## config.mk

```make
export PLATFORM = asap7
export DESIGN_NAME = if_stage
export DESIGN_NICKNAME = d
export VERILOG_FILES = /design/src/rtl/cpu_pkg.sv /design/src/rtl/if_id_reg.sv /design/src/rtl/if_stage.sv
export SDC_FILE = /design/constraint.sdc
export NUM_CORES = 1
export LEC_CHECK = 0
export ABC_AREA = 1
export BUFFER_PORTS_ARGS = -buffer_cell BUFx2_ASAP7_75t_R
export CAP_MARGIN = 20
export CORE_ASPECT_RATIO = 1.25
export CORE_MARGIN = 2.5
export CORE_UTILIZATION = 35
export CORNER = TC
export DETAILED_ROUTE_END_ITERATION = 8
export PLACE_DENSITY = 0.54
export SETUP_SLACK_MARGIN = 30.0
export SLEW_MARGIN = 20
export SYNTH_ARGS = -nofsm -noshare
export SYNTH_HDL_FRONTEND = slang
export SYNTH_HIERARCHICAL = 1
export SYNTH_MINIMUM_KEEP_SIZE = 0
export SYNTH_SLANG_ARGS = --single-unit
```

## constraint.sdc

```tcl
# times in ps, capacitances in fF
create_clock -name clk -period 300 [get_ports clk]
set_clock_uncertainty 10 [all_clocks]
set_input_delay 30 -clock clk [delete_from_list [all_inputs] [get_ports clk]]
set_output_delay 30 -clock clk [all_outputs]
set_load 10 [all_outputs]
```

## src/rtl/cpu_pkg.sv

```systemverilog
// cpu_pkg: definitions shared across the pipelined MIPS core.
//   - if_state_t : fetch-stage sequencer states
//   - RESET_PC, NOP_INSTR, PC_STEP : fetch defaults
//   - OP_* : primary opcodes, instr[31:26], decoded by the control unit
package cpu_pkg;

    typedef enum logic [1:0] {
        START = 2'd0,
        FETCH = 2'd1,
        HOLD  = 2'd2,
        DRAIN = 2'd3
    } if_state_t;

    localparam logic [31:0] RESET_PC  = 32'h0000_0000;
    localparam logic [31:0] NOP_INSTR = 32'hFC00_0000;
    localparam logic [31:0] PC_STEP   = 32'd4;

    localparam logic [5:0] OP_NOP   = 6'b111111;
    localparam logic [5:0] OP_RTYPE = 6'b000000;
    localparam logic [5:0] OP_LW    = 6'b100011;
    localparam logic [5:0] OP_SW    = 6'b101011;
    localparam logic [5:0] OP_BEQ   = 6'b000100;
    localparam logic [5:0] OP_ADDI  = 6'b001000;

    // Clear the byte-offset bits so a fetch address is always word aligned.
    function automatic logic [31:0] word_align(input logic [31:0] addr);
        return addr & ~32'h3;
    endfunction

endpackage

```

## src/rtl/if_id_reg.sv

```systemverilog
// if_id_reg: pipeline stage register holding {instr, pc_plus4, valid}.
// Flush has priority over load; with neither asserted the contents hold.
// Ports:
//   clk, reset_n         clock, async active-low reset
//   i_load               capture i_instr / i_pc_plus4 and mark valid
//   i_flush              replace contents with the bubble word, valid=0
//   i_instr, i_pc_plus4  incoming instruction and its PC+4
//   o_instr, o_pc_plus4, o_valid  registered stage contents
module if_id_reg
    import cpu_pkg::*;
#(
    parameter logic [31:0] FLUSH_INSTR = NOP_INSTR
) (
    input  logic        clk,
    input  logic        reset_n,
    input  logic        i_load,
    input  logic        i_flush,
    input  logic [31:0] i_instr,
    input  logic [31:0] i_pc_plus4,
    output logic [31:0] o_instr,
    output logic [31:0] o_pc_plus4,
    output logic        o_valid
);

    logic [31:0] r_instr;
    logic [31:0] r_pc_plus4;
    logic        r_valid;

    always_ff @(posedge clk or negedge reset_n) begin
        if (!reset_n) begin
            r_instr    <= FLUSH_INSTR;
            r_pc_plus4 <= 32'h0;
            r_valid    <= 1'b0;
        end else if (i_flush) begin
            r_instr    <= FLUSH_INSTR;
            r_pc_plus4 <= 32'h0;
            r_valid    <= 1'b0;
        end else if (i_load) begin
            r_instr    <= i_instr;
            r_pc_plus4 <= i_pc_plus4;
            r_valid    <= 1'b1;
        end
    end

    assign o_instr    = r_instr;
    assign o_pc_plus4 = r_pc_plus4;
    assign o_valid    = r_valid;

endmodule

```

## src/rtl/if_stage.sv

```systemverilog
// if_stage: instruction fetch plus IF/ID register.
// Owns the PC, runs a req/ack handshake with instruction memory, honours
// hazard stalls and branch redirects, and feeds decode.
// Optional build macro IF_PERF_CNT_EN adds perf_fetched / perf_stall_cycles.
// Ports:
//   clk, reset_n                   clock, async active-low reset
//   stall                          hold IF/ID and PC
//   branch_taken, branch_target    one-cycle redirect request and address
//   imem_req, imem_addr            registered fetch request / address
//   imem_ack, imem_rdata           data-valid pulse and instruction word
//   if_id_instr, if_id_pc_plus4, if_id_valid   decode-stage inputs
//   perf_fetched, perf_stall_cycles (IF_PERF_CNT_EN only) saturating counters
//
// state | meaning
// START | after reset, no request yet
// FETCH | request outstanding at imem_addr = pc
// HOLD  | word buffered during a stall, no request
// DRAIN | redirect seen mid-request; wait for the ack, drop it, then jump
module if_stage #(
    parameter logic [31:0] RESET_PC  = cpu_pkg::RESET_PC,
    parameter logic [31:0] NOP_INSTR = cpu_pkg::NOP_INSTR,
    parameter logic [31:0] PC_STEP   = cpu_pkg::PC_STEP
) (
    input  logic        clk,
    input  logic        reset_n,
    input  logic        stall,
    input  logic        branch_taken,
    input  logic [31:0] branch_target,
    output logic        imem_req,
    output logic [31:0] imem_addr,
    input  logic        imem_ack,
    input  logic [31:0] imem_rdata,
    output logic [31:0] if_id_instr,
    output logic [31:0] if_id_pc_plus4,
    output logic        if_id_valid
`ifdef IF_PERF_CNT_EN
   ,output logic [31:0] perf_fetched,
    output logic [31:0] perf_stall_cycles
`endif
);

    import cpu_pkg::*;

    if_state_t   r_state, w_state_nxt;
    logic [31:0] r_pc, w_pc_nxt;
    logic [31:0] r_buf, w_buf_nxt;
    logic [31:0] r_target, w_target_nxt;
    logic        r_req;
    logic        w_ack;
    logic        w_load;
    logic        w_flush;
    logic [31:0] w_load_instr;
    logic [31:0] w_pc_plus4;
    logic [31:0] w_tgt;

    // An ack only counts while a request is actually outstanding.
    assign w_ack      = imem_ack & r_req;
    assign w_pc_plus4 = r_pc + PC_STEP;
    assign w_tgt      = word_align(branch_target);

    always_comb begin
        w_state_nxt  = r_state;
        w_pc_nxt     = r_pc;
        w_buf_nxt    = r_buf;
        w_target_nxt = r_target;
        w_load       = 1'b0;
        w_flush      = 1'b0;
        w_load_instr = imem_rdata;
        case (r_state)
            START: begin
                w_state_nxt = FETCH;
                if (branch_taken) begin
                    w_flush  = 1'b1;
                    w_pc_nxt = w_tgt;
                end
            end
            FETCH: begin
                if (branch_taken) begin
                    w_flush = 1'b1;
                    if (w_ack) begin
                        w_pc_nxt = w_tgt;
                    end else begin
                        // Request is in flight: address must not move.
                        w_target_nxt = w_tgt;
                        w_state_nxt  = DRAIN;
                    end
                end else if (w_ack && !stall) begin
                    w_load   = 1'b1;
                    w_pc_nxt = w_pc_plus4;
                end else if (w_ack) begin
                    w_buf_nxt   = imem_rdata;
                    w_state_nxt = HOLD;
                end
            end
            HOLD: begin
                if (branch_taken) begin
                    w_flush     = 1'b1;
                    w_pc_nxt    = w_tgt;
                    w_state_nxt = FETCH;
                end else if (!stall) begin
                    w_load       = 1'b1;
                    w_load_instr = r_buf;
                    w_pc_nxt     = w_pc_plus4;
                    w_state_nxt  = FETCH;
                end
            end
            DRAIN: begin
                if (branch_taken) begin
                    w_flush      = 1'b1;
                    w_target_nxt = w_tgt;
                end
                if (w_ack) begin
                    // Latest redirect wins, including one arriving with the ack.
                    w_pc_nxt    = branch_taken ? w_tgt : r_target;
                    w_state_nxt = FETCH;
                end
            end
            default: w_state_nxt = START;
        endcase
        if (w_flush) begin
            w_buf_nxt = NOP_INSTR;
        end
    end

    always_ff @(posedge clk or negedge reset_n) begin
        if (!reset_n) begin
            r_state  <= START;
            r_pc     <= RESET_PC;
            r_buf    <= NOP_INSTR;
            r_target <= RESET_PC;
            r_req    <= 1'b0;
        end else begin
            r_state  <= w_state_nxt;
            r_pc     <= w_pc_nxt;
            r_buf    <= w_buf_nxt;
            r_target <= w_target_nxt;
            r_req    <= (w_state_nxt == FETCH) || (w_state_nxt == DRAIN);
        end
    end

    // The PC only advances on an ack or from HOLD/START, so driving the
    // address straight from it keeps it stable while a request is pending.
    assign imem_req  = r_req;
    assign imem_addr = r_pc;

    if_id_reg #(
        .FLUSH_INSTR(NOP_INSTR)
    ) u_if_id_reg (
        .clk       (clk),
        .reset_n   (reset_n),
        .i_load    (w_load),
        .i_flush   (w_flush),
        .i_instr   (w_load_instr),
        .i_pc_plus4(w_pc_plus4),
        .o_instr   (if_id_instr),
        .o_pc_plus4(if_id_pc_plus4),
        .o_valid   (if_id_valid)
    );

`ifdef IF_PERF_CNT_EN
    logic [31:0] r_perf_fetched;
    logic [31:0] r_perf_stall;

    always_ff @(posedge clk or negedge reset_n) begin
        if (!reset_n) begin
            r_perf_fetched <= 32'h0;
            r_perf_stall   <= 32'h0;
        end else begin
            if (w_load && (r_perf_fetched != 32'hFFFF_FFFF)) begin
                r_perf_fetched <= r_perf_fetched + 32'd1;
            end
            if (stall && (r_perf_stall != 32'hFFFF_FFFF)) begin
                r_perf_stall <= r_perf_stall + 32'd1;
            end
        end
    end

    assign perf_fetched      = r_perf_fetched;
    assign perf_stall_cycles = r_perf_stall;
`endif

endmodule

```

# == Word-level counts from Yosys, hierarchy flattened ==
# Cells that the tools add are included.
# word_totals
ff_bits,164
word_cells,77
# classes
muxes,41
eq_ne,14
n_addsub,1
n_reduce_logical,12
n_bitwise,1
# ops
operator,n
$mux W32,22
$pmux W32 S4,1
$pmux W32 S2,1
$add A32 B3 Y32 const B,1
$mux W2,7
$ne A3 B3 Y1 const B,3
$mux W1,8
$ne A2 B2 Y1 const B,4
$pmux W2 S4,1
$reduce_bool A2 Y1,4
$eq A2 B2 Y1 const B,3
$reduce_and A5 Y1,1
$eq A2 B1 Y1 const B,2
$ne A2 B1 Y1 const B,2
$reduce_and A4 Y1,1
$reduce_or A4 Y1,1
$reduce_and A3 Y1,1
$logic_not A2 Y1,1
$pmux W1 S2,1
$and A1 B1 Y1,1
$logic_and A1 B1 Y1,1
$logic_not A1 Y1,1
$logic_or A1 B1 Y1,1

# == Depth between registers and ports, before layout ==
# Gate-level depths: netlist of run 1.
# logic_depth
word_depth,7
depth_mapped,11
ltp_nobuf,9

# == Modules after synthesis ==
# The synthesis of run 1 kept the hierarchy.
# modules_own_cells
mod,area_each_um2,seq_area_each_um2,cells_per_inst,instances
if_stage,95.732,37.150,734,1
if_id_reg,50.301,24.640,343,1

# == Worst setup path after synthesis of run 1 ==
# No wires, ideal clock.
# synth_timing
kind,reg-to-reg
startpoint,register r_state[1]
endpoint,register u_if_id_reg.r_instr[10] (netlist: u_if_id_reg/o_instr[10])
path_buffers,4
path_stages_with_launch,10
setup_time_ps,28.5
setup_slack_ps,-28.1
required_ps,261.5
arrival_ps,289.6
synth_period_minus_slack_ps,328.1
path_cell_list,DFFASRHQNx1 > INVx3 > AND4x1 > BUFx2 > AO21x1 > BUFx3 > BUFx6f > BUFx3 > NAND2x1 > AOI21x1
# synth_between
elab_cells_between_ends,7
classes_between,eq/ne: 2; mux: 4; reduce/logical: 1
# synth_lines
item,line,text
from (decl),if_stage.sv:44,"if_state_t r_state, w_state_nxt;"
from (signal assigned),if_stage.sv:133,r_state <= w_state_nxt;
$eq A2 B2 Y1 or $eq A2 B1 Y1 (tied branches),if_stage.sv:69,case (r_state)
$pmux W1 S2 *,if_stage.sv:69,
named net w_load,if_stage.sv:50,logic w_load;
$reduce_bool A2 Y1 (no source line) *,-,
to (signal assigned),if_id_reg.sv:39,r_instr <= i_instr;
to (decl),if_id_reg.sv:25,logic [31:0] r_instr;
# Mark *: on every way through the listed nets, which the timed path passes. The rest lies on a longest branch. The select of a mux whose other input is x is not followed.
# A chain may end at the register's enable or synchronous reset.

# == Final worst setup path of run 1 ==
# layout_timing
startpoint,register r_req (netlist: imem_req)
endpoint,register u_if_id_reg.r_pc_plus4[19] (netlist: u_if_id_reg/o_pc_plus4[19])
# layout_between
elab_chain_cells,6
# layout_rtl
item,line,text
from (decl),if_stage.sv:48,logic r_req;
from (signal assigned),if_stage.sv:137,r_req <= (w_state_nxt == FETCH) || (w_state_nxt == DRAIN);
$and A1 B1 Y1,if_stage.sv:57,assign w_ack = imem_ack & r_req;
$logic_and A1 B1 Y1,if_stage.sv:87,end else if (w_ack && !stall) begin
$mux W1,if_stage.sv:87,
$mux W1,if_stage.sv:78,if (branch_taken) begin
$pmux W1 S2,if_stage.sv:69,
named net w_load,if_stage.sv:50,
$reduce_bool A2 Y1 (no source line),-,
to (signal assigned),if_id_reg.sv:40,r_pc_plus4 <= i_pc_plus4;
to (decl),if_id_reg.sv:26,logic [31:0] r_pc_plus4;
# The timed path passes the listed nets, and every way through them passes these cells.

==> results of run 1 <==
==> what timing repair did <==
action | 4_1_cts | 5_1_grt
hold endpoints to repair | 193 | 0
gates resized for setup | 149 | 101
hold buffers | 192 | 0
setup endpoints to repair | 126 | 164
gates cloned | 11 | 6
setup buffers | 35 | 19
pin swaps | 52 | 44
==> routing by layer <==
| metal | global-route usage [%] | vias up | part of all wire, % |
|---|---|---|---|
| M1 | - | 4451 | - |
| M4 | 2.96 | 99 | 9.2 |
| M5 | 1.98 | 4 | 2.9 |
| M6 | 0 | 0 | 0 |
| M2 | 15.9 | 6552 | 37 |
| M3 | 16.2 | 526 | 51 |
| M7 | 0 | - | 0 |
==> path summary, 6_finish.rpt <==
kind	start	end	slack [ps]	depth (start not counted)
worst max-delay path	imem_req$_DFF_PN0_	u_if_id_reg/o_pc_plus4[19]$_DFFE_PN0P_	9	9
max in group asynchronous	reset_n	r_buf[27]$_DFFE_PN1P_	161	5
worst min register to register	u_if_id_reg/o_instr[30]$_DFFE_PN1P_	u_if_id_reg/o_instr[30]$_DFFE_PN1P_	46	1
min in group asynchronous	reset_n	u_if_id_reg/o_pc_plus4[14]$_DFFE_PN0P_	13	5
worst min-delay path	stall	imem_req$_DFF_PN0_	5	4
worst max register to register	imem_req$_DFF_PN0_	u_if_id_reg/o_pc_plus4[19]$_DFFE_PN0P_	9	9
==> flip-flops by register name, summed over array words and instances, names as in the netlist <==
register                count
u_if_id_reg/o_pc_plus4     32
u_if_id_reg/o_valid         1
u_if_id_reg/o_instr        32
r_buf                      32
imem_req                    1
r_state                     1
r_target                   32
imem_addr                  32
==> placed cells by master, fill, tap and decap left out, types with 17 or more instances in the layout <==
cell type      n
BUFx2        325
DFFASRHQNx1  163
TIEHIx1      163
INVx1        157
NAND2x1      126
BUFx3         87
OA21x2        70
AOI21x1       68
NOR2x1        64
NAND2x2       60
BUFx6f        52
AND2x2        44
OAI21x1       41
AO32x1        30
NOR2x2        28
XOR2x2        24
NAND3x1       22
AO21x1        22
AO22x1        19
BUFx16f       18
BUFx12f       17
==> final cells by class <==
cell class | count | area, um^2
repair buffers | 493 | 45.7
tie cells | 163 | 7.13
fillers | 2144 | 197
multi-input cells | 663 | 75.7
inverters | 182 | 8.63
clock buffers | 22 | 6.27
repair inverters | 1 | 0.117
flip-flops and latches | 163 | 61.8
clock inverters | 10 | 0.846
well taps | 166 | 4.84
==> report_power, final <==
part / internal [mW] / switching [mW]
Combinational: 0.432 / 0.606
Sequential: 0.560 / 0.0616
Clock: 0.455 / 0.298
Total: 1.45 / 0.965
==> through the flow <==
stage / TNS, ps / instance area (um^2) / std cells / setup slack (ps) / utilization, %
floorplan: -94.1 / 155 / 1238 / -2.17 / -
detailed placement: -42.0 / 173 / 1568 / -7.89 / 42.3
CTS: 0 / 205 / 1838 / 7.85 / 50.2
global placement: -17.6 / 173 / 1568 / -4.44 / 42.3
finish: 0 / 211 / 1863 / 8.94 / 51.7
global route: 0 / 211 / 1863 / 0.997 / 51.7
==> cell families (layout without fill, tap and decap cells) <==
| group | Yosys count | after routing | synth area share [%] |
|---|---|---|---|
| flip-flops | 163 | 163 | 42.3 |
| buffers and inverters | 249 | 708 | 9.70 |
| other | 2 | 163 | 0.0599 |
| XOR/XNOR | 24 | 24 | 2.64 |
| AND/OR/NAND/NOR | 365 | 365 | 24.0 |
| AO/OA/AOI/OAI | 274 | 274 | 21.3 |
==> worst max-delay path, delay by kind of cell (launching register included) <==
family | cells | cell delay [ps]
AO/OA/AOI/OAI | 1 | 32
flip-flops | 1 | 59
buffers and inverters | 4 | 86
AND/OR/NAND/NOR | 4 | 72
==> impl_results.md, run 1 <==
* Max IR drop VDD at 5290 uV
* Fraction of layout cells with a size suffix above 1 at 47.1%
* Avg Cell Area, Syn at 0.136 um^2
* Root Driver: BUFx8
* Worst-path fanout max at 8
* Vias in the first global route at 10.9k
* Setup CP Type: flip-flop to flip-flop
* Crit-path cells: BUFx3 -> INVx3 -> AND3x1 -> AO21x2 -> BUFx6f -> NOR2x2 -> BUFx6f -> NAND2x1 -> NAND2x2
* Post-Route WL at 4.15 mm
* Outcome: finished clean
* Synth Warn # at 33
* Synthesized cell area at 146 um^2
* Die Y-Extent at 27.8 um
* Antenna cells at 0
* Endpoint class of the critical path: flip-flop
* Via-to-Cell Ratio at 6.24
* RSZ-0062 raised after global routing: true
* Tcrit/Tclk final at 97.0%
* NumNets Final at 1753
* IO Count at 167
* Max incr delay on CP at 59 ps
* Design Power at 2.41 mW
* Drt wl/cell at 2.23 um
* Pre-antenna DRT Iters at 4
* Die X at 23.3 um
* Clk sinks at 163
* Starting Density at 35.8%
* Antenna Nets Post-Route at 0
* M4 wire len at 380 um
* Hold Slack at 5.03 ps
* Power Density at 11400 mW/mm^2
* Final setup fails at 0
* Post-synth ARST share at 100%
* Minimum clock period after layout at 291 ps
* Mapped Cells at 1077
* GR Util All Layers at 7.65%
* Cell accounting for the most synthesized area: DFFASRHQNx1
* P&R area growth vs syn at 44.5%
* Port-buffer cells at 164
* Top post-synthesis cells by area: DFFASRHQNx1 (42%), NAND2x1 (10%), AOI21x1 (5.4%)
* Gr ovfl total at 0
* Hold Vio Cnt, Final at 0
* Sequential share of the synthesized area at 42.3%
* Global placement routability congestion at 0.570
* Critical-path top delay cell: DFFASRHQNx1
* Worst rel slew slack at 46.8%
* Worst-skew pair later-pin latency at 82 ps
* Synth top area share at 42.3%
* DP HPWL at 2.78 mm
* Fmax at 3440 MHz
* Worst min path class: primary input to flip-flop
* CTS buffer count at 17
* Top FF cell, synth: DFFASRHQNx1
* Synth cell count leaders: INVx1 (176), NAND2x1 (173), DFFASRHQNx1 (163)
* First-pass GRT wire length at 6.18 mm
* Post-route DRC at 0
* Largest net degree at the start of global routing at 37
* M2 Routed Length at 1.53 mm
* H-Tree Depth at 4
* Critical Path Start Type: flip-flop
* TritonCTS clock tree: built
* Slew Viols, Final at 0
* DR iter-0 viols at 173
* Worst Tran Pin Value at 170 ps
* Row count at 83
* Post-synthesis cell type count at 27
* Clk slew on worst S/H paths at 14 ps
* Worst Path Required at 349 ps
* Leakage power at 174 nW
* Arrival time worst endpoint at 340 ps
* Most numerous cell in the Yosys netlist: INVx1
* Longest Clk Path Bufs at 2
* DIE AREA at 648 um^2
* DR vias at 11.6k
* Max_cap viols at 0
* Critical Path Most Common Cell: BUFx6f
* Number of synthesized register bits at 163
* Core Box Area at 408 um^2
* DR WL M3 at 2.12 mm
Power figures use the tool's default switching activity.
==> run 2, diff against run 1 <==
--- a/config.mk
+++ b/config.mk
@@ -5,15 +5,14 @@
 export SDC_FILE = /design/constraint.sdc
 export NUM_CORES = 1
 export LEC_CHECK = 0
-export ABC_AREA = 1
 export BUFFER_PORTS_ARGS = -buffer_cell BUFx2_ASAP7_75t_R
 export CAP_MARGIN = 20
 export CORE_ASPECT_RATIO = 1.25
 export CORE_MARGIN = 2.5
-export CORE_UTILIZATION = 35
+export CORE_UTILIZATION = 50
 export CORNER = TC
 export DETAILED_ROUTE_END_ITERATION = 8
-export PLACE_DENSITY = 0.54
+export PLACE_DENSITY = 0.73
 export SETUP_SLACK_MARGIN = 30.0
 export SLEW_MARGIN = 20
 export SYNTH_ARGS = -nofsm -noshare
==> impl_results.md, run 2 <==
* Clk slew on worst S/H paths at 18 ps (+4 ps)
* Number of synthesized register bits at 163 (unchanged)
* Critical Path Start Type: flip-flop
* Worst min path class: primary input to flip-flop
* Starting Density at 51.0% (+15 points)
* Fillers at 1138 (-47%)
* Vias in the first global route at 10.7k (-1.6%)
* Longest Clk Path Bufs at 2 (unchanged)
* Tcrit/Tclk final at 107% (+10 points)
* Worst Tran Pin Value at 209 ps (+38.8 ps)
* Setup CP Type: flip-flop to flip-flop
* Leakage power at 186 nW (+7.0%)
* GR Util All Layers at 9.66% (+2.0 points)
* Antenna Nets Post-Route at 0 (unchanged)
* Endpoint class of the critical path: flip-flop
* Most frequent cells in the layout: BUFx2 (325), DFFASRHQNx1 (163), TIEHIx1 (163), BUFx3 (125), NOR2x1 (104)
* P&R area growth vs syn at 50.3%
* GRT M4 Usage at 3.25% (+0.28 points)
* Row count at 68 (-18%)
* Antenna cells at 0 (unchanged)
* Top post-synthesis cells by area: DFFASRHQNx1 (44%), NOR2x1 (9.2%), OA21x2 (6.2%)
* Most numerous cell in the Yosys netlist: DFFASRHQNx1
* Global placement routability congestion at 0.593 (+4.1%)
* RSZ-0062 raised after global routing: true
* GR Util M2 at 20.4% (+4.4 points)
* Failing checks: negative setup slack
* Placed insts at 1493 (-4.8%)
* Mapped Cells at 1009 (-6.3%)
* Die Y-Extent at 23.6 um (-15%)
* Slew Viols, Final at 0 (unchanged)
* Post-route DRC at 0 (unchanged)
* Hold Vio Cnt, Final at 0 (unchanged)
* Drt wl/cell at 2.31 um (+3.6%)
* Cell accounting for the most synthesized area: DFFASRHQNx1
* Buf/Inv on CP at 1 (-3)
* Top FF cell, synth: DFFASRHQNx1
* Crit-path cells: OR5x1 -> OR3x1 -> BUFx6f -> OR3x1 -> XNOR2x2 -> AND2x2 -> OA21x2
* Avg Cell Area, Syn at 0.138 um^2 (+1.6%)
* DR iter-0 viols at 248 (+43%)
* Power Density at 10500 mW/mm^2 (-8.4%)
* Sequential share of the synthesized area at 44.4% (+2.1 points)
* Core Box Area at 273 um^2 (-33%)
* Clk sinks at 163 (unchanged)
* CTS buffer count at 17 (unchanged)
* Outcome: complete, but fails checks
* DIE AREA at 471 um^2 (-27%)
* Worst-path fanout max at 11 (+3)
* Synth top area share at 44.4% (+2.1 points)
* Gr ovfl total at 0 (unchanged)
* Top Usage Layer GRT: M3
* First-pass GRT wire length at 5.84 mm (-5.4%)
* Synth Warn # at 33 (unchanged)
* Fmax at 3110 MHz (-9.4%)
* DP HPWL at 2.58 mm (-7.2%)
* Final Worst Setup Slack at -21.2 ps (-30.2 ps)
* Via-to-Cell Ratio at 6.74 (+8.0%)
* Post-synth ARST share at 100% (unchanged)
* Max incr delay on CP at 68 ps (+8 ps)
* Fraction of layout cells with a size suffix above 1 at 55.9% (+8.8 points)
* Most common cell after layout, fill and taps aside: BUFx2
* Post-synthesis cell type count at 40 (+48%)
* Die X at 19.9 um (-14%)
* Critical Path Most Common Cell: OR3x1
* Largest net degree at the start of global routing at 63 (+70%)
* Synthesized cell area at 139 um^2 (-4.8%)
* Cell family with most CP delay: simple AND/OR/NAND/NOR gates
* Critical-path top delay cell: DFFASRHQNx1
* Port-buffer cells at 164 (unchanged)
* Root Driver: BUFx4
* GR Layer Usage M3 at 20.6% (+4.4 points)
* Setup TNS at -272 ps (-272 ps)
* Worst-skew pair later-pin latency at 87 ps (+5 ps)
* Max IR drop VDD at 4340 uV (-18%)
* TritonCTS clock tree: built
* IO Count at 167 (unchanged)
* Max_cap viols at 0 (unchanged)
* Post-Route WL at 4.18 mm (+0.68%)
* Minimum clock period after layout at 321 ps (+30.2 ps)
* H-Tree Depth at 4 (unchanged)
* Final setup fails at 43 (+43)
* Worst rel slew slack at 34.7% (-12 points)
* Pre-antenna DRT Iters at 6 (+2)
* Non-Filler Instances at 1811 (-2.8%)
* DR vias at 12.2k (+4.9%)
* NumNets Final at 1731 (-1.3%)
* Arrival time worst endpoint at 378 ps (+37 ps)
* Design Power at 2.19 mW (-9.2%)
* Synth cell count leaders: DFFASRHQNx1 (163), NOR2x1 (147), INVx1 (122)
* Worst Path Required at 356 ps (+7 ps)
-- run 2: cell count changes after synthesis, moves of 35 or more --
cell	previous run	this run
AO21x1	24	85
AND2x2	46	82
INVx1	176	122
NAND2x1	173	55
OAI21x1	41	6
NOR2x1	90	147
AOI21x1	68	9
-- run 2: worst paths after layout --
check	from	end	slack, ps	depth (start not counted)
min in group asynchronous	reset_n	r_target[0]$_DFFE_PN0P_	10	5
worst max-delay path	imem_addr[8]$_DFFE_PN0P_	u_if_id_reg/o_pc_plus4[28]$_DFFE_PN0P_	-21	7
max in group asynchronous	reset_n	u_if_id_reg/o_instr[29]$_DFFE_PN1P_	129	5
worst max register to register	imem_addr[8]$_DFFE_PN0P_	u_if_id_reg/o_pc_plus4[28]$_DFFE_PN0P_	-21	7
worst min-delay path	branch_target[30]	r_target[30]$_DFFE_PN0P_	5	5
worst min register to register	r_target[0]$_DFFE_PN0P_	r_target[0]$_DFFE_PN0P_	50	1
-- run 2: area by class of cell --
| class | instances | area [um^2] | share of cell area, % |
|---|---|---|---|
| inverter | 123 | 6.14 | 2.94 |
| timing repair inverter | 1 | 0.0729 | 0.0349 |
| clock inverter | 12 | 1.60 | 0.767 |
| tap | 136 | 3.97 | 1.90 |
| timing repair buffer | 543 | 52.0 | 24.9 |
| sequential | 163 | 61.8 | 29.6 |
| multi-input combinational | 650 | 72.5 | 34.7 |
| tie | 163 | 7.13 | 3.41 |
| clock buffer | 20 | 3.82 | 1.83 |
-- run 2: kinds of logic after synthesis --
kind of cell / synth area share (%)
AO/OA/AOI/OAI: 21.4
other: 0.0629
flip-flops: 44.4
XOR/XNOR: 2.19
AND/OR/NAND/NOR: 23.2
buffers and inverters: 8.64
adder cells (fa/ha/maj): 0.0944
-- run 2: metal layers --
layer	routed length, um	up-vias
M1	-	4462
M2	1300	6617
M3	2190	1008
M4	548	116
M5	126	2
M6	0	2
M7	4	-
-- run 2: tightest hold or removal path, cell delays in order --
cell    delay, ps
BUFx2          15
BUFx2          17
BUFx2          17
BUFx2          18
AO21x1         20
-- run 2: stage by stage --
stage	area [um^2]	hold WS, ps	utilization [%]	worst slack [ps]
finish	209	4.56	76.7	-21.2
floorplan	151	-6.67	-	-46.9
global placement	169	35.8	61.8	-18.6
CTS	196	0.222	72.0	-18.3
global route	209	0.390	76.7	-27.1
detailed placement	169	35.7	61.8	-21.0
-- run 2: repair_timing --
action,CTS,global route
hold buffers,188,4
hold endpoints to repair,179,4
cloned,14,8
setup buffers,19,53
pin swaps,56,43
endpoints found under the setup margin,150,178
resized for setup,127,152
-- run 2: power breakdown --
| group | internal [mW] | switching [mW] |
|---|---|---|
| Combinational | 0.492 | 0.524 |
| Sequential | 0.554 | 0.0613 |
| Clock | 0.284 | 0.275 |
| Total | 1.33 | 0.860 |
==> run 3, diff against run 2 <==
--- a/config.mk
+++ b/config.mk
@@ -12,7 +12,7 @@
 export CORE_UTILIZATION = 50
 export CORNER = TC
 export DETAILED_ROUTE_END_ITERATION = 8
-export PLACE_DENSITY = 0.73
+export PLACE_DENSITY = 0.76
 export SETUP_SLACK_MARGIN = 30.0
 export SLEW_MARGIN = 20
 export SYNTH_ARGS = -nofsm -noshare
==> impl_results.md, run 3 (synthesis gave the netlist of run 2 again) <==
* Critical Path Start Type: flip-flop
* Vias in the first global route at 11.1k (+4.1%)
* Setup CP Type: flip-flop to flip-flop
* Antenna Nets Post-Route at 0 (unchanged)
* Fmax at 3030 MHz (-2.5%)
* Failing checks: negative setup slack
* Pre-antenna DRT Iters at 4 (-2)
* Root Driver: BUFx4
* Max incr delay on CP at 74 ps (+6 ps)
* Fillers at 1086 (-4.6%)
* Clk sinks at 163 (unchanged)
* Via-to-Cell Ratio at 6.92 (+2.7%)
* H-Tree Depth at 4 (unchanged)
* Worst-path fanout max at 10 (-1)
* Slew Viols, Final at 0 (unchanged)
* Die Y-Extent at 23.6 um (unchanged)
* Placed Area at 169 um^2 (+0.10%)
* NumNets Final at 1746 (+0.87%)
* Cell family with most CP delay: simple AND/OR/NAND/NOR gates
* Crit-path cells: OR5x1 -> OR3x1 -> BUFx6f -> BUFx6f -> OR4x1 -> OA211x2 -> OAI22x1
* Critical Path Most Common Cell: BUFx6f
* Arrival time worst endpoint at 384 ps (+6 ps)
* IO Count at 167 (unchanged)
* Endpoint class of the critical path: flip-flop
* Minimum clock period after layout at 330 ps (+8.30 ps)
* Final setup fails at 81 (+88%)
* Tcrit/Tclk final at 110% (+2.8 points)
* RSZ-0062 raised after global routing: true
* Longest Clk Path Bufs at 2 (unchanged)
* Most common cell after layout, fill and taps aside: BUFx2
* Worst min path class: primary input to flip-flop
* Worst reg2reg setup slack at -30 ps (-8 ps)
* Leakage power at 196 nW (+5.6%)
* Max IR drop VDD at 4010 uV (-7.7%)
* Post-Route WL at 4.49 mm (+7.6%)
* Hold Vio Cnt, Final at 0 (unchanged)
* Starting Density at 51.0% (unchanged)
* Largest net degree at the start of global routing at 95 (+51%)
* GR Util All Layers at 10.4% (+0.72 points)
* DR iter-0 viols at 345 (+39%)
* Drt wl/cell at 2.46 um (+6.7%)
* Worst rel slew slack at 52.7% (+18 points)
* First-pass GRT wire length at 6.21 mm (+6.2%)
* Antenna cells at 0 (unchanged)
* Finished Cell Area at 213 um^2 (+1.9%)
* Global placement routability congestion at 0.567 (-4.4%)
* Non-Filler Instances at 1826 (+0.83%)
* TritonCTS clock tree: built
* Worst Tran Pin Value at 151 ps (-57.7 ps)
* Die X at 19.9 um (unchanged)
* Hold Slack at 5.77 ps (+1.21 ps)
* Fraction of layout cells with a size suffix above 1 at 56.3% (+0.33 points)
* P&R area growth vs syn at 53.1%
* Gr ovfl total at 0 (unchanged)
* Clk slew on worst S/H paths at 19 ps (about the same)
* Final Worst Setup Slack at -29.5 ps (-8.30 ps)
* DP HPWL at 2.53 mm (-1.9%)
* Max_cap viols at 0 (unchanged)
* Buf/Inv on CP at 2 (+1)
* Worst-skew pair later-pin latency at 87 ps (about the same)
* Port-buffer cells at 164 (unchanged)
* Core Box Area at 273 um^2 (unchanged)
* Worst Path Required at 354 ps (-2 ps)
* CTS buffer count at 17 (unchanged)
* Outcome: complete, but fails checks
* Critical-path top delay cell: DFFASRHQNx1
* Row count at 68 (unchanged)
* DIE AREA at 471 um^2 (unchanged)
* Placed insts at 1493 (unchanged)
* Setup TNS at -1031 ps (-759 ps)
* Post-route DRC at 0 (unchanged)
* Most frequent cells in the layout: BUFx2 (330), DFFASRHQNx1 (163), TIEHIx1 (163), BUFx3 (110), INVx1 (98)
* Power Density at 10400 mW/mm^2 (-0.99%)
* DR vias at 12.6k (+3.5%)
[run 3: cell count changes in the layout (fill, tap and decap cells not counted), moves of 9 or more]
cell and change:
NOR2x2 +10, BUFx6f +18, NAND2x1 +12, NOR2x1 -10
NAND2x2 -12, AND2x4 +11, BUFx12f +9, AND2x2 -11
BUFx3 -15
[run 3: final timing paths]
path                                     startpoint                            endpoint  cells past startpoint
hold / removal                    branch_target[30]            r_target[30]$_DFFE_PN0P_                      5
hold reg to reg             r_target[1]$_DFFE_PN0P_             r_target[1]$_DFFE_PN0P_                      1
max in group asynchronous                   reset_n               r_buf[26]$_DFFE_PN1P_                      8
setup / recovery           imem_addr[9]$_DFFE_PN0P_           imem_addr[27]$_DFFE_PN0P_                      7
setup reg to reg           imem_addr[9]$_DFFE_PN0P_           imem_addr[27]$_DFFE_PN0P_                      7
min in group asynchronous                   reset_n  u_if_id_reg/o_instr[1]$_DFFE_PN0P_                      6
[run 3: routing by layer]
metal	GRT usage [%]	wire length (um)
M2	21.3	1340
M3	23.2	2400
M4	2.98	579
M5	2.53	166
M6	0	0
M7	0	0
[run 3: power breakdown]
| part | internal (mW) | total, mW | leakage [nW] | switching (mW) |
|---|---|---|---|---|
| sequential | 0.554 | 0.619 | 26.3 | 0.0643 |
| combinational | 0.506 | 1.05 | 163 | 0.539 |
| clock | 0.293 | 0.545 | 6.78 | 0.252 |
[run 3: layout make-up]
type / instances / area [um^2] / share of cell area [%]
multi-input cells: 653 / 73.4 / 34.5
flip-flops and latches: 163 / 61.8 / 29.0
repair buffers: 555 / 55.4 / 26.0
tie cells: 163 / 7.13 / 3.35
inverters: 123 / 6.20 / 2.91
clock buffers: 25 / 4.26 / 2.00
well taps: 136 / 3.97 / 1.86
clock inverters: 7 / 0.598 / 0.281
repair inverters: 1 / 0.0875 / 0.0411
[run 3: per-stage QoR]
step,worst slack [ps],util (%),power (mW)
2_1_floorplan,-46.9,-,1.18
3_3_place_gp,-20.9,61.9,1.36
3_5_place_dp,-22.6,61.9,1.37
4_1_cts,-21.3,74.0,2.06
5_1_grt,-32.6,78.1,2.26
6_report,-29.5,78.1,2.21
[run 3: timing repair]
| action | in CTS | in global routing |
|---|---|---|
| cloned | 30 | 6 |
| pin swaps | 96 | 89 |
| setup endpoints to repair | 177 | 186 |
| setup buffers | 38 | 33 |
| hold endpoints to repair | 183 | 14 |
| gates resized for setup | 199 | 165 |
| hold buffers | 190 | 2 |
[run 3: tightest hold or removal path, stage by stage]
cell and delay [ps]:
BUFx2 15, BUFx2 17, BUFx2 17, BUFx2 18, AO21x1 20
